File: src/rtl/fx_issue_scheduler_pkg.sv
// Shared constants for the FX issue scheduler: unit code, default geometry, payload field layout.
package fx_issue_scheduler_pkg;

   localparam int FXUnitCode       = 0;
   localparam int FX_REG_WIDTH     = 5;
   localparam int FX_QUEUE_DEPTH   = 4;
   localparam int FX_PAYLOAD_WIDTH = 128;

   // Payload layout as decoded by the FX unit; the scheduler never looks inside these bits.
   localparam int PL_UNIT_LSB   = 0;
   localparam int PL_UNIT_WIDTH = 4;
   localparam int PL_OP_LSB     = 4;
   localparam int PL_OP_WIDTH   = 8;
   localparam int PL_IMM_LSB    = 12;
   localparam int PL_IMM_WIDTH  = 64;

   typedef enum logic [1:0] {
      CAND_NONE,
      CAND_QUEUE,
      CAND_DISPATCH
   } cand_src_e;

endpackage

File: src/rtl/fx_scoreboard.sv
// GPR busy-bit scoreboard: set on issue, clear on writeback, set beats clear; flush clears all.
// FX_SCOREBOARD_BYPASS_EN lets a same-cycle writeback hide the busy bit from the lookups.
module fx_scoreboard
   import fx_issue_scheduler_pkg::*;
#(
   parameter int regWidth = FX_REG_WIDTH
) (
   input  logic                clk,
   input  logic                rst_n,
   input  logic                flush,
   input  logic                set_vld,
   input  logic [regWidth-1:0] set_addr,
   input  logic                clr_vld,
   input  logic [regWidth-1:0] clr_addr,
   input  logic [regWidth-1:0] src1_addr,
   input  logic [regWidth-1:0] src2_addr,
   input  logic [regWidth-1:0] dst_addr,
   output logic                src1_busy,
   output logic                src2_busy,
   output logic                dst_busy
);
   localparam int NumRegs = 1 << regWidth;

   logic [NumRegs-1:0] busy;
   logic [NumRegs-1:0] set_mask;
   logic [NumRegs-1:0] clr_mask;
   logic [NumRegs-1:0] lookup;

   always_comb begin
      set_mask = '0;
      clr_mask = '0;
      if (set_vld) set_mask[set_addr] = 1'b1;
      if (clr_vld) clr_mask[clr_addr] = 1'b1;
   end

   always_ff @(posedge clk or negedge rst_n) begin
      if (!rst_n)     busy <= '0;
      else if (flush) busy <= '0;
      else            busy <= (busy & ~clr_mask) | set_mask;
   end

`ifdef FX_SCOREBOARD_BYPASS_EN
   assign lookup = busy & ~clr_mask;
`else
   assign lookup = busy;
`endif

   assign src1_busy = lookup[src1_addr];
   assign src2_busy = lookup[src2_addr];
   assign dst_busy  = lookup[dst_addr];

endmodule

File: src/rtl/fx_issue_scheduler.sv
// In-order FX issue queue; issue pulse is registered, one cycle after dispatch into an empty queue.
// dispReady_o follows the registered occupancy only; option FX_SCOREBOARD_BYPASS_EN (writeback bypass).
module fx_issue_scheduler
   import fx_issue_scheduler_pkg::*;
#(
   parameter int regWidth     = FX_REG_WIDTH,
   parameter int queueDepth   = FX_QUEUE_DEPTH,
   parameter int payloadWidth = FX_PAYLOAD_WIDTH
) (
   input  logic                        clock_i,
   input  logic                        reset_ni,
   input  logic                        dispValid_i,
   output logic                        dispReady_o,
   input  logic [regWidth-1:0]         dispSrc1Addr_i,
   input  logic [regWidth-1:0]         dispSrc2Addr_i,
   input  logic [regWidth-1:0]         dispDstAddr_i,
   input  logic                        dispSrc1En_i,
   input  logic                        dispSrc2En_i,
   input  logic                        dispDstEn_i,
   input  logic [payloadWidth-1:0]     dispPayload_i,
   output logic                        issueValid_o,
   output logic [payloadWidth-1:0]     issuePayload_o,
   output logic [regWidth-1:0]         issueDstAddr_o,
   output logic                        issueDstEn_o,
   input  logic                        wbValid_i,
   input  logic [regWidth-1:0]         wbAddr_i,
   input  logic                        flush_i,
   output logic [$clog2(queueDepth):0] occupancy_o
);
   localparam int PtrW = $clog2(queueDepth);
   localparam int CntW = PtrW + 1;

   logic [payloadWidth-1:0] q_payload [queueDepth];
   logic [regWidth-1:0]     q_src1    [queueDepth];
   logic [regWidth-1:0]     q_src2    [queueDepth];
   logic [regWidth-1:0]     q_dst     [queueDepth];
   logic [queueDepth-1:0]   q_src1_en, q_src2_en, q_dst_en;
   logic [PtrW-1:0]         wr_ptr, rd_ptr;
   logic [CntW-1:0]         count;

   cand_src_e               cand_src;
   logic [payloadWidth-1:0] cand_payload;
   logic [regWidth-1:0]     cand_src1, cand_src2, cand_dst;
   logic                    cand_src1_en, cand_src2_en, cand_dst_en;
   logic                    src1_busy, src2_busy, dst_busy;
   logic                    disp_fire, can_issue, push, pop;

   assign dispReady_o = (count < CntW'(queueDepth));
   assign occupancy_o = count;
   assign disp_fire   = dispValid_i && dispReady_o && !flush_i;

   // The head is the oldest queued entry; an empty queue lets the arriving instruction be the head.
   always_comb begin
      cand_src     = CAND_NONE;
      cand_payload = dispPayload_i;
      cand_src1    = dispSrc1Addr_i;
      cand_src2    = dispSrc2Addr_i;
      cand_dst     = dispDstAddr_i;
      cand_src1_en = dispSrc1En_i;
      cand_src2_en = dispSrc2En_i;
      cand_dst_en  = dispDstEn_i;
      if (count != '0) begin
         cand_src     = CAND_QUEUE;
         cand_payload = q_payload[rd_ptr];
         cand_src1    = q_src1[rd_ptr];
         cand_src2    = q_src2[rd_ptr];
         cand_dst     = q_dst[rd_ptr];
         cand_src1_en = q_src1_en[rd_ptr];
         cand_src2_en = q_src2_en[rd_ptr];
         cand_dst_en  = q_dst_en[rd_ptr];
      end else if (disp_fire) begin
         cand_src = CAND_DISPATCH;
      end
   end

   fx_scoreboard #(.regWidth(regWidth)) u_sb (
      .clk       (clock_i),
      .rst_n     (reset_ni),
      .flush     (flush_i),
      .set_vld   (can_issue && cand_dst_en),
      .set_addr  (cand_dst),
      .clr_vld   (wbValid_i),
      .clr_addr  (wbAddr_i),
      .src1_addr (cand_src1),
      .src2_addr (cand_src2),
      .dst_addr  (cand_dst),
      .src1_busy (src1_busy),
      .src2_busy (src2_busy),
      .dst_busy  (dst_busy)
   );

   assign can_issue = (cand_src != CAND_NONE) && !flush_i
                      && !(cand_src1_en && src1_busy)
                      && !(cand_src2_en && src2_busy)
                      && !(cand_dst_en  && dst_busy);
   assign pop  = can_issue && (cand_src == CAND_QUEUE);
   assign push = disp_fire && !(can_issue && (cand_src == CAND_DISPATCH));

   always_ff @(posedge clock_i) begin
      if (push) begin
         q_payload[wr_ptr] <= dispPayload_i;
         q_src1[wr_ptr]    <= dispSrc1Addr_i;
         q_src2[wr_ptr]    <= dispSrc2Addr_i;
         q_dst[wr_ptr]     <= dispDstAddr_i;
         q_src1_en[wr_ptr] <= dispSrc1En_i;
         q_src2_en[wr_ptr] <= dispSrc2En_i;
         q_dst_en[wr_ptr]  <= dispDstEn_i;
      end
   end

   always_ff @(posedge clock_i or negedge reset_ni) begin
      if (!reset_ni) begin
         wr_ptr <= '0;
         rd_ptr <= '0;
         count  <= '0;
      end else if (flush_i) begin
         wr_ptr <= '0;
         rd_ptr <= '0;
         count  <= '0;
      end else begin
         if (push) wr_ptr <= wr_ptr + 1'b1;
         if (pop)  rd_ptr <= rd_ptr + 1'b1;
         count <= count + CntW'(push) - CntW'(pop);
      end
   end

   always_ff @(posedge clock_i or negedge reset_ni) begin
      if (!reset_ni) begin
         issueValid_o   <= 1'b0;
         issuePayload_o <= '0;
         issueDstAddr_o <= '0;
         issueDstEn_o   <= 1'b0;
      end else begin
         issueValid_o <= can_issue;
         if (can_issue) begin
            issuePayload_o <= cand_payload;
            issueDstAddr_o <= cand_dst;
            issueDstEn_o   <= cand_dst_en;
         end
      end
   end

endmodule

File: config.mk
export PLATFORM = asap7
export DESIGN_NAME = fx_issue_scheduler
export DESIGN_NICKNAME = d
export VERILOG_FILES = /design/src/rtl/fx_issue_scheduler_pkg.sv /design/src/rtl/fx_scoreboard.sv /design/src/rtl/fx_issue_scheduler.sv
export SDC_FILE = /design/constraint.sdc
export NUM_CORES = 1
export LEC_CHECK = 0
export BUFFER_PORTS_ARGS = -buffer_cell BUFx2_ASAP7_75t_R
export CORE_MARGIN = 3
export CORE_UTILIZATION = 30
export CORNER = TC
export CTS_CLUSTER_DIAMETER = 5
export CTS_CLUSTER_SIZE = 10
export DETAILED_ROUTE_END_ITERATION = 10
export GPL_TIMING_DRIVEN = 1
export PLACE_DENSITY_LB_ADDON = 0.25
export SLEW_MARGIN = 10
export SYNTH_ARGS = -nofsm -noshare
export SYNTH_HDL_FRONTEND = slang
export SYNTH_SLANG_ARGS = --single-unit
File: constraint.sdc
# times in ps, capacitances in fF
create_clock -name clock_i -period 1360 [get_ports clock_i]
set_clock_uncertainty 15 [all_clocks]
set_input_delay 272 -clock clock_i [delete_from_list [all_inputs] [get_ports clock_i]]
set_output_delay 272 -clock clock_i [all_outputs]
set_load 1 [all_outputs]
==> results of run 1 <==
## through the flow
step | util [%] | hold slack [ps]
after floorplan | - | 47.9
after global placement | 31.1 | 49.2
after detailed placement | 31.1 | 49.2
after CTS | 34.5 | 49.5
after global routing | 34.6 | 51.3
final | 34.6 | 49.5
## synth_stat cells, types with 2 or more instances
library cell | count | area [um2]
AND2x2 | 81 | 7.09
DFFASRHQNx1 | 174 | 66.0
NOR3x1 | 5 | 0.802
OR3x1 | 145 | 12.7
INVx1 | 431 | 18.9
AOI22x1 | 3 | 0.437
AND4x1 | 5 | 0.510
OAI22x1 | 2 | 0.292
OR4x1 | 5 | 0.510
OAI21x1 | 4 | 0.467
AOI211x1 | 20 | 3.50
BUFx2 | 191 | 13.9
OA221x2 | 2 | 0.467
BUFx3 | 57 | 4.99
OA211x2 | 404 | 47.1
OA33x2 | 7 | 1.02
BUFx12f | 16 | 4.20
NOR2x1 | 17 | 1.49
AO211x2 | 18 | 4.20
NAND2x1 | 884 | 77.3
AO32x1 | 4 | 0.467
AO21x1 | 166 | 14.5
AND3x1 | 25 | 2.19
AOI21x1 | 34 | 3.97
DFFHQNx1 | 584 | 170
OR2x2 | 17 | 1.49
BUFx6f | 53 | 7.73
OA31x2 | 12 | 2.62
AO221x1 | 13 | 1.90
AO31x2 | 12 | 2.80
AO22x1 | 32 | 4.20
AND5x1 | 4 | 0.467
BUFx4f | 2 | 0.233
OA21x2 | 587 | 59.9
## metal layers
metal  share of wire (%)  global-route usage, %  wire length (um)
M7                     0                      0                 0
M2                    43                   15.9              5710
M6                     0                      0                 0
M4                   9.9                   2.96              1330
M5                   4.4                   2.16               587
M3                    43                   11.9              5770
## tightest hold or removal path, delay by kind of cell, from the launching register on
family | cells | cell delay, ps
AO/OA/AOI/OAI | 1 | 16
flip-flops | 1 | 50
AND/OR/NAND/NOR | 1 | 10
## logic make-up after synthesis
group                    share of synthesized area (%)
AO/OA/AOI/OAI                                     27.4
buffers and inverters                             9.28
other                                          0.00810
XOR/XNOR                                        0.0297
adder cells (fa/ha/maj)                         0.0621
AND/OR/NAND/NOR                                   19.4
flip-flops                                        43.7
## state kept, by name (all words and copies together) (netlist names), 2 cells and up
register / flops
q_src2: 20
wr_ptr: 2
rd_ptr: 2
q_payload: 512
issueDstAddr_o: 5
q_dst_en: 4
q_src2_en: 4
q_dst: 20
issuePayload_o: 128
q_src1_en: 4
u_sb.busy: 32
q_src1: 20
occupancy_o: 3
## power by group
part | total, mW | leakage (nW) | switching (mW) | internal, mW
clock network | 1.25 | 92.0 | 0.384 | 0.870
registers | 1.38 | 160 | 0.199 | 1.19
logic | 1.58 | 280 | 0.740 | 0.836
total | 4.21 | 532 | 1.32 | 2.89
## area by class of cell
cell class / instances / area, um2 / area share (%)
multi-input combinational: 2516 / 254 / 41.0
sequential: 758 / 236 / 38.2
clock buffer: 207 / 55.8 / 9.02
timing repair buffer: 348 / 28.7 / 4.64
inverter: 434 / 19.1 / 3.09
tap: 391 / 11.4 / 1.84
tie: 174 / 7.61 / 1.23
clock inverter: 39 / 5.61 / 0.908
## path summary, 6_finish.rpt
path,end,slack (ps),cells past startpoint
worst min-delay path,q_src2_en[2],50,2
worst max-delay path,q_payload[1][61],337,16
max in group asynchronous,issuePayload_o[82],982,3
min in group asynchronous,issuePayload_o[3],147,1
worst min register to register,q_src2_en[2],50,2
worst max register to register,q_payload[1][61],337,16
==> metrics.md, run 1 <==
| Metric | Value |
|---|---|
| Result of the run | `finished clean` |
| Final-report setup violation count | `0` |
| Transition at the pin with the smallest max-transition slack | `303 ps` |
| Top-Level Pins | `295` |
| Die Area | `0.00235 mm2` |
| Min-Delay Startpoint | `q_src2_en[2]` |
| Origin of the worst setup path | `rd_ptr[0]` |
| Setup Fix Bufs, Post-CTS | `0` |
| Max Clk Rate | `977 MHz` |
| Number of levels the H-tree was split into | `4` |
| Count of hold-fix buffers inserted at cts | `0` |
| Proportion of synthesized flip-flops having asynchronous set or reset | `23.0%` |
| Fin nets | `4523` |
| Overall track demand over capacity in global routing | `6.67%` |
| Height of the die | `48.4 um` |
| Leading cell type in the layout, fill and taps excluded | `NAND2x1` |
| Sequential cell area fraction in the yosys report | `43.7%` |
| Required arrival time at the worst endpoint | `1441 ps` |
| Clock transition at the registers of the reported paths | `9 ps` |
| Final design instance area without fill | `618 um2` |
| Routed Wire Length | `13400 um` |
| Number of vias in the routed layout | `37000` |
| GPL Wtd Cong | `0.560` |
| Number of buffers added on ports | `294` |
| Count of final hold-check violations | `0` |
| Crit path kind | `reg2reg` |
| Core region area | `0.00179 mm2` |
| Detailed placement HPWL | `8310 um` |
| Post-Layout Cell Count | `4867` |
| Most frequent cell on the critical path | `AO31x2` |
| Synthesized area per cell | `0.134 um2` |
| Final sum of negative setup slack | `0 ps` |
| Maximum Capacitance Violations | `0` |
| Cts bufs inserted | `134` |
| Delay of the slowest cell on the worst path | `113 ps` |
| Power density normalized to cell area | `6820 mW/mm2` |
| Clock net sink count | `758` |
| Via count of the first global-routing pass | `32300` |
| TritonCTS clock tree | `built` |
| Antenna viol nets, final | `0` |
| Detailed router's first-iteration violation count | `819` |
| Final-layout fill cell count | `8177` |
| Number of standard cells after synthesis | `4028` |
| Commonest register cell after synthesis | `DFFHQNx1` |
| Most frequent cells in the layout | `NAND2x1, OA21x2, DFFHQNx1, INVx1, OA211x2` |
| Category of cells accounting for the largest share of critical-path delay | `buffers and inverters` |
| Cell breakdown of the critical path | `BUFx3, AND2x2, AO211x2, AO31x2, OR2x2, OA33x2, AO31x2, OR4x1, AND3x1, NAND2x2, INVx4, AO21x2, BUFx10, BUFx24, NAND2x1, OA21x2` |
| Maximum fanout along the worst path | `71` |
| Distinct cells, synth | `46` |
| Starting utilization of the core area | `30.3%` |
| Kind of path behind the tightest hold check | `reg2reg` |
| Placed Instance Area | `555 um2` |
| Slowest cell on crit path | `DFFASRHQNx1` |
| LEAKAGE | `532 nW` |
| First drt pass iteration count | `5` |
| Final critical-path required period | `1023 ps` |
| CP Capture Type | `flip-flop` |
| CTS root buf | `BUFx8` |
| Worst setup slack before clock tree synthesis | `347 ps` |
| Number of resized instances in the post-cts repair step | `0` |
| IR Drop Worst-Case VDD | `2040 uV` |
| Part of the cycle the worst path needs | `75.2%` |
| Share of final-layout standard cells stronger than drive strength 1 | `39.0%` |
| CP Data Arrival Time | `1105 ps` |
| Vias per inst | `7.60` |
| Headroom to the max-slew limit | `5.34%` |
| Global-route wire length before repair | `19600 um` |
| ANT cells | `0` |
| Flip-flop and latch count after synthesis | `758` |
| Signed area change from the synthesized netlist to the final layout | `14.5%` |
| Placed Cells | `4617` |
| Critical path startpoint category | `flip-flop` |
| Max-slew violation total from the final report | `0` |
| Clk Latency, worst-skew pair | `122 ps` |
| Post-synthesis instance area | `540 um2` |
| Maximum number of pins on one net before global-route repair | `114` |
| DIE WIDTH | `48.4 um` |
| Total power of the final layout | `4.21 mW` |
| Wire length per cell after detailed routing | `2.75 um` |
| Number of buffers and inverters on the critical path | `4` |
| Synthesis Warnings | `1` |
| Crit path setup slack, layout | `337 ps` |
| Row cnt | `156` |
| Buffer levels on the longest clock path | `3` |
| Overall overflow remaining after global route | `0` |
| Startpoint of the worst register-to-register path | `rd_ptr[0]` |
| Post-route DRC violation count | `0` |
| Unrepaired setup endpoints after global routing | `no` |
No activity file was read; power rests on OpenSTA's default activity.
==> run 2: changes to the inputs <==
Clock period 1360 ps to 920 ps, I/O delays scaled along.
==> run 2 against run 1 <==
  * Total power increased by 48%
  * Non-clock buffer count rose by 20
  * Final area rose by 0.24%
  * Sequential share of layout area fell by 0.091 points
  * Sequential cell count is the same
  * Sequential power increased by 48%
  * Global-route usage rose by 0.058 points
  * Combinational power is 48% higher
  * Die area unchanged
  * Register-to-register slack got worse by 220 ps
  * Hold slack improved by 0.12 ps
  * Critical path type unchanged
  * Critical endpoint is now q_payload[3][84]
  * Largest power group unchanged
  * Highest routed layer is now M6
==> metrics.md, run 2 (synthesized netlist as in run 1, its figures left out) <==
| Metric | Value |
|---|---|
| Biggest register | `q_payload (unchanged)` |
| First drt pass iteration count | `4 (was 5)` |
| Count of hold-fix buffers inserted at cts | `0 (unchanged)` |
| Routed Wire Length | `13500 um (was 13400 um)` |
| Cell breakdown of the critical path | `AND3x1, OA31x2, NAND2x1, OA33x2, AO31x2, OR4x1, AND3x1, NAND2x2, INVx4, AO21x2, BUFx10, NAND2x1, OA21x2 (was BUFx3, AND2x2, AO211x2, AO31x2, OR2x2, OA33x2, AO31x2, OR4x1, AND3x1, NAND2x2, INVx4, AO21x2, BUFx10, BUFx24, NAND2x1, OA21x2)` |
| Max-slew violation total from the final report | `0 (unchanged)` |
| DIE WIDTH | `48.4 um (unchanged)` |
| Starting utilization of the core area | `30.3% (unchanged)` |
| ANT cells | `0 (unchanged)` |
| Clock transition at the registers of the reported paths | `10 ps (was 9 ps)` |
| Placed Instance Area | `558 um2 (was 555 um2)` |
| Slowest cell on crit path | `AND3x1 (was DFFASRHQNx1)` |
| Detailed router's first-iteration violation count | `806 (was 819)` |
| Number of buffers added on ports | `294 (unchanged)` |
| Maximum number of pins on one net before global-route repair | `97 (was 114)` |
| Via count of the first global-routing pass | `32000 (was 32300)` |
| Share of final-layout standard cells stronger than drive strength 1 | `39.2% (was 39.0%)` |
| Antenna viol nets, final | `0 (unchanged)` |
| Number of resized instances in the post-cts repair step | `0 (unchanged)` |
| Delay of the slowest cell on the worst path | `124 ps (was 113 ps)` |
| Cts bufs inserted | `132 (was 134)` |
| Post-route DRC violation count | `0 (unchanged)` |
| Part of the cycle the worst path needs | `86.9% (was 75.2%)` |
| Crit path setup slack, layout | `120 ps (was 337 ps)` |
| Result of the run | `finished clean (unchanged)` |
| Row cnt | `156 (unchanged)` |
| Count of final hold-check violations | `0 (unchanged)` |
| NetSw | `1.98 mW (was 1.32 mW)` |
| Wire length per cell after detailed routing | `2.77 um (was 2.75 um)` |
| Leading cell type in the layout, fill and taps excluded | `NAND2x1 (unchanged)` |
| Hold Worst Slack | `49.6 ps (was 49.5 ps)` |
| Detailed placement HPWL | `8610 um (was 8310 um)` |
| GPL Wtd Cong | `0.561 (was 0.560)` |
| Buffer levels on the longest clock path | `3 (unchanged)` |
| Height of the die | `48.4 um (unchanged)` |
| Fin nets | `4541 (was 4523)` |
| Required arrival time at the worst endpoint | `1005 ps (was 1441 ps)` |
| LEAKAGE | `531 nW (was 532 nW)` |
| CP Capture Type | `flip-flop (unchanged)` |
| Post-Layout Cell Count | `4884 (was 4867)` |
| Placed Cells | `4641 (was 4617)` |
| Maximum Capacitance Violations | `0 (unchanged)` |
| Core Util, Final | `34.7% (was 34.6%)` |
| Worst Hold Depth | `2 (unchanged)` |
| Overall overflow remaining after global route | `0 (unchanged)` |
| Top-Level Pins | `295 (unchanged)` |
| IR Drop Worst-Case VDD | `3600 uV (was 2040 uV)` |
| Signed area change from the synthesized netlist to the final layout | `14.7% (was 14.5%)` |
| Headroom to the max-slew limit | `11.2% (was 5.34%)` |
| Category of cells accounting for the largest share of critical-path delay | `simple AND/OR/NAND/NOR gates (was buffers and inverters)` |
| Part of the power in the clock network | `29.6% (was 29.8%)` |
| Most frequent cells in the layout | `NAND2x1, OA21x2, DFFHQNx1, INVx1, OA211x2 (unchanged)` |
| Kind of path behind the tightest hold check | `reg2reg (unchanged)` |
| Number of logic stages on the critical path including buffering | `13 (was 16)` |
| Worst setup slack before clock tree synthesis | `145 ps (was 347 ps)` |
| Final sum of negative setup slack | `0 ps (unchanged)` |
| Proportion of total power due to net switching | `31.8% (was 31.4%)` |
| Clk Latency, worst-skew pair | `127 ps (was 122 ps)` |
| Final design instance area without fill | `620 um2 (was 618 um2)` |
| Unrepaired setup endpoints after global routing | `no (unchanged)` |
| Core region area | `0.00179 mm2 (unchanged)` |
| Regs by FF count | `q_payload: 512 flops, issuePayload_o: 128 flops, u_sb.busy: 32 flops (unchanged)` |
| CTS root buf | `BUFx8 (unchanged)` |
| Number of buffers and inverters on the critical path | `2 (was 4)` |
| Clock net sink count | `758 (unchanged)` |
| Number of vias in the routed layout | `36900 (was 37000)` |
| Critical path startpoint category | `flip-flop (unchanged)` |
| Final critical-path required period | `800 ps (was 1023 ps)` |
| Overall track demand over capacity in global routing | `6.73% (was 6.67%)` |
| Number of levels the H-tree was split into | `4 (unchanged)` |
| Transition at the pin with the smallest max-transition slack | `284 ps (was 303 ps)` |
| Setup Fix Bufs, Post-CTS | `0 (unchanged)` |
| Reg power frac | `32.8% (about the same)` |
| Design internal power | `4.25 mW (was 2.89 mW)` |
| Max Clk Rate | `1250 MHz (was 977 MHz)` |
| Global-route wire length before repair | `19700 um (was 19600 um)` |
| Vias per inst | `7.55 (was 7.60)` |
| Depth of the worst register-to-register path | `13 (was 16)` |
| Power density normalized to cell area | `10000 mW/mm2 (was 6820 mW/mm2)` |
| Crit path kind | `reg2reg (unchanged)` |
| TritonCTS clock tree | `built (unchanged)` |
| Maximum fanout along the worst path | `66 (was 71)` |
| Die Area | `0.00235 mm2 (unchanged)` |
| Combinational group share of total power | `37.6% (was 37.4%)` |
| Total power of the final layout | `6.22 mW (was 4.21 mW)` |
| Number of flip-flops in the largest register | `512 (unchanged)` |
| CP Data Arrival Time | `885 ps (was 1105 ps)` |
| Final-report setup violation count | `0 (unchanged)` |
## run 2: cell count changes in the layout (fill, tap and decap cells not counted), sizes merged
cell / delta
BUF: +13
CKINVDC: +6
INV: -2
## run 2: area by class of cell
class	instances	area (um2)
multi-input cells	2516	254
clock inverters	43	8.05
well taps	391	11.4
repair buffers	368	29.6
inverters	434	19.1
clock buffers	200	53.9
fillers	8180	1170
flip-flops and latches	758	236
tie cells	174	7.61
## run 2: path summary, 6_finish.rpt
path	start	endpoint	slack [ps]
setup reg to reg	occupancy_o[2]	q_payload[3][84]	120
hold / removal	q_dst[2][1]	q_dst[2][1]	50
setup / recovery	occupancy_o[2]	q_payload[3][84]	120
hold reg to reg	q_dst[2][1]	q_dst[2][1]	50
max in group asynchronous	reset_ni	issuePayload_o[86]	691
min in group asynchronous	reset_ni	issueDstEn_o	65
## run 2: metal layers
layer  routed length, um  part of all wire, %  vias up  GRT usage (%)
M1                     -                    -    14100              -
M2                  5800                   43    20700           16.2
M3                  5710                   42     1706           11.8
M4                  1420                   10      371           3.05
M5                   582                  4.3        4           2.12
M6                     2                0.015        0              0
M7                     0                    0        -              0
## run 2: power groups by stage
| stage | logic [mW] | registers [mW] | clock network, mW |
|---|---|---|---|
| 2_1_floorplan | 2.06 | 2.04 | 0 |
| 3_3_place_gp | 2.34 | 2.07 | 0 |
| 3_5_place_dp | 2.35 | 2.06 | 0 |
| 4_1_cts | 2.36 | 2.05 | 1.86 |
| 5_1_grt | 2.48 | 2.07 | 1.90 |
| 6_report | 2.34 | 2.04 | 1.84 |
## run 2: tightest hold or removal path: stages (launching register included)
cell      delay, ps
DFFHQNx1         51
NAND2x1          10
OA21x2           16
==> run 3: changes to the inputs <==
Settings changed: CTS_CLUSTER_SIZE 10 to 8.
Clock period 920 ps to 910 ps, I/O delays scaled along.
==> run 3 against run 2 <==
  * The run now ends with max-slew violations unresolved
  * Setup slack gained 5.1 ps
  * Final area grew 0.33%
  * Maximum frequency grew 1.9%
  * Cell count grew 0.20%
  * Utilization grew 0.12 points
  * Highest routed layer is now M5
  * Clock power grew 4%
  * Routed wire length shrank 0.60%
  * Via count shrank 0.15%
  * Combinational power grew 2%
  * Critical path depth grew 2
  * Clock-buffer cell count grew 25
==> metrics.md, run 3 (synthesized netlist as in run 1, its figures left out) <==
| Metric | Value |
|---|---|
| Count of hold-fix buffers inserted at cts | `0 (unchanged)` |
| Maximum Capacitance Violations | `0 (unchanged)` |
| Unrepaired setup endpoints after global routing | `no (unchanged)` |
| CP Data Arrival Time | `872 ps (was 885 ps)` |
| First drt pass iteration count | `4 (unchanged)` |
| Row cnt | `156 (unchanged)` |
| LEAKAGE | `538 nW (was 531 nW)` |
| Routed Wire Length | `13400 um (was 13500 um)` |
| Amount of wire on M4 after detailed routing | `1290 um (was 1420 um)` |
| Starting utilization of the core area | `30.3% (unchanged)` |
| Layer with the highest usage after global routing | `M2 (unchanged)` |
| Number of buffers added on ports | `294 (unchanged)` |
| Height of the die | `48.4 um (unchanged)` |
| Routed M3 length | `5790 um (was 5710 um)` |
| Signed area change from the synthesized netlist to the final layout | `15.1% (was 14.7%)` |
| Design internal power | `4.37 mW (was 4.25 mW)` |
| Crit path setup slack, layout | `126 ps (was 120 ps)` |
| Clock transition at the registers of the reported paths | `10 ps (about the same)` |
| Category of cells accounting for the largest share of critical-path delay | `simple AND/OR/NAND/NOR gates (unchanged)` |
| TritonCTS clock tree | `built (unchanged)` |
| CTS root buf | `BUFx8 (unchanged)` |
| Cell breakdown of the critical path | `NAND3x1, BUFx3, OR2x2, OA31x2, NAND2x1, OA33x2, AO31x2, OR4x1, AND3x1, NAND2x2, INVx4, AO21x2, BUFx10, NAND2x1, OA21x2 (was AND3x1, OA31x2, NAND2x1, OA33x2, AO31x2, OR4x1, AND3x1, NAND2x2, INVx4, AO21x2, BUFx10, NAND2x1, OA21x2)` |
| Placed Instance Area | `559 um2 (was 558 um2)` |
| Detailed router's first-iteration violation count | `701 (was 806)` |
| Maximum fanout along the worst path | `49 (was 66)` |
| Most frequent cell on the critical path | `NAND2x1` |
| Critical path startpoint category | `flip-flop (unchanged)` |
| Power density normalized to cell area | `10200 mW/mm2 (was 10000 mW/mm2)` |
| ANT cells | `0 (unchanged)` |
| Core region area | `0.00179 mm2 (unchanged)` |
| IR Drop Worst-Case VDD | `4020 uV (was 3600 uV)` |
| Final critical-path required period | `784 ps (was 800 ps)` |
| Storage element area | `236 um2 (unchanged)` |
| Result of the run | `finished, violations left (was finished clean)` |
| Combinational group share of total power | `37.4% (was 37.6%)` |
| Number of vias in the routed layout | `36800 (was 36900)` |
| Most frequent cells in the layout | `NAND2x1, OA21x2, DFFHQNx1, INVx1, OA211x2 (unchanged)` |
| Part of the cycle the worst path needs | `86.2% (was 86.9%)` |
| Min-Delay Startpoint | `q_src2_en[1] (was q_dst[2][1])` |
| Overall overflow remaining after global route | `0 (unchanged)` |
| Post-route DRC violation count | `0 (unchanged)` |
| Maximum number of pins on one net before global-route repair | `137 (was 97)` |
| Buffer levels on the longest clock path | `3 (unchanged)` |
| Final-layout fill cell count | `8204 (was 8180)` |
| Regs by FF count | `q_payload: 512 flops, issuePayload_o: 128 flops, u_sb.busy: 32 flops (unchanged)` |
| Transition at the pin with the smallest max-transition slack | `334 ps (was 284 ps)` |
| Max Clk Rate | `1270 MHz (was 1250 MHz)` |
| Worst setup slack before clock tree synthesis | `133 ps (was 145 ps)` |
| CP Capture Type | `flip-flop (unchanged)` |
| Count of final hold-check violations | `0 (unchanged)` |
| Via count of the first global-routing pass | `32000 (about the same)` |
| GPL Wtd Cong | `0.551 (was 0.561)` |
| Number of flip-flops in the largest register | `512 (unchanged)` |
| Final sum of negative setup slack | `0 ps (unchanged)` |
| M2 Routed Length | `5770 um (was 5800 um)` |
| Crit path kind | `reg2reg (unchanged)` |
| Slowest cell on crit path | `NAND3x1 (was AND3x1)` |
| Violations in the final reports | `max-slew violations` |
| Share of final-layout standard cells stronger than drive strength 1 | `39.4% (was 39.2%)` |
| Global-route wire length before repair | `19700 um (about the same)` |
| DIE WIDTH | `48.4 um (unchanged)` |
| Headroom to the max-slew limit | `-4.27% (was 11.2%)` |
| Kind of path behind the tightest hold check | `reg2reg (unchanged)` |
| Cts bufs inserted | `140 (was 132)` |
| Wire length per cell after detailed routing | `2.74 um (was 2.77 um)` |
| Part of the power in the clock network | `30.1% (was 29.6%)` |
| M2 track demand over resource | `16.1% (was 16.2%)` |
| Delay of the slowest cell on the worst path | `97 ps (was 124 ps)` |
| Number of levels the H-tree was split into | `4 (unchanged)` |
| Die Area | `0.00235 mm2 (unchanged)` |
| Clock net sink count | `758 (unchanged)` |
| Required arrival time at the worst endpoint | `997 ps (was 1005 ps)` |
| M4 usage in global routing | `2.88% (was 3.05%)` |
| Proportion of total power due to net switching | `31.2% (was 31.8%)` |
| Combined area of the multi-input logic cells | `254 um2 (unchanged)` |
| Fin nets | `4553 (was 4541)` |
| NetSw | `1.98 mW (about the same)` |
| Reg power frac | `32.5% (was 32.8%)` |
| Final design instance area without fill | `622 um2 (was 620 um2)` |
| Max-slew violation total from the final report | `32 (was 0)` |
| Vias per inst | `7.52 (was 7.55)` |
| Startpoint of the worst register-to-register path | `occupancy_o[2] (unchanged)` |
| Total power of the final layout | `6.35 mW (was 6.22 mW)` |
| Leading cell type in the layout, fill and taps excluded | `NAND2x1 (unchanged)` |
| Final-report setup violation count | `0 (unchanged)` |
| Overall track demand over capacity in global routing | `6.71% (was 6.73%)` |
| GR Util M3 | `12.0% (was 11.8%)` |
| Origin of the worst setup path | `occupancy_o[2] (unchanged)` |
| Setup Fix Bufs, Post-CTS | `0 (unchanged)` |
| Clk Latency, worst-skew pair | `123 ps (was 127 ps)` |
| Detailed placement HPWL | `8540 um (was 8610 um)` |
| Biggest register | `q_payload (unchanged)` |
| Number of resized instances in the post-cts repair step | `0 (unchanged)` |
| Top-Level Pins | `295 (unchanged)` |
| Number of buffers and inverters on the critical path | `3 (was 2)` |
| Antenna viol nets, final | `0 (unchanged)` |
==> run 3: cell types whose count changed in the layout (fill, tap and decap cells not counted), sizes merged <==
cell,previous run,this run
INV,464,450
CKINVDC,13,8
BUF,568,597
==> run 3: final timing paths <==
check | to | slack [ps] | cells after the start
max in group asynchronous | issuePayload_o[120] | 660 | 2
setup / recovery | q_payload[1][45] | 126 | 15
setup reg to reg | q_payload[1][45] | 126 | 15
hold reg to reg | q_src2_en[1] | 50 | 2
hold / removal | q_src2_en[1] | 50 | 2
min in group asynchronous | issuePayload_o[13] | 59 | 1
==> run 3: layout make-up <==
cell class | instances | share of cell area [%]
tie cells | 174 | 1.22
flip-flops and latches | 758 | 38.0
clock buffers | 225 | 9.30
repair buffers | 372 | 4.97
clock inverters | 24 | 0.776
well taps | 391 | 1.83
inverters | 434 | 3.07
multi-input cells | 2516 | 40.8
==> run 3: power groups by stage <==
stage / Combinational [mW] / Sequential, mW / Clock (mW)
6_report: 2.38 / 2.07 / 1.91
5_1_grt: 2.52 / 2.09 / 1.98
4_1_cts: 2.39 / 2.07 / 1.93
3_5_place_dp: 2.38 / 2.09 / 0
3_3_place_gp: 2.37 / 2.09 / 0
2_1_floorplan: 2.09 / 2.06 / 0
==> run 3: layer usage <==
metal	part of all wire, %	up-vias
M7	0	-
M6	0	0
M5	4.2	0
M4	9.6	361
M3	43	1558
M2	43	20800
M1	-	14100
==> run 3: tightest hold or removal path, delay by kind of cell (launching register included) <==
family / cells / cell delay, ps
compound gates: 1 / 16
flops: 1 / 51
simple gates: 1 / 10
==> run 3: stage by stage <==
| stage | util, % | hold WS (ps) | std cells |
|---|---|---|---|
| floorplan | - | 47.9 | 4201 |
| global placement | 31.3 | 49.3 | 4644 |
| detailed placement | 31.3 | 49.3 | 4644 |
| CTS | 34.8 | 40.0 | 4893 |
| global route | 34.8 | 49.9 | 4894 |
| finish | 34.8 | 49.5 | 4894 |
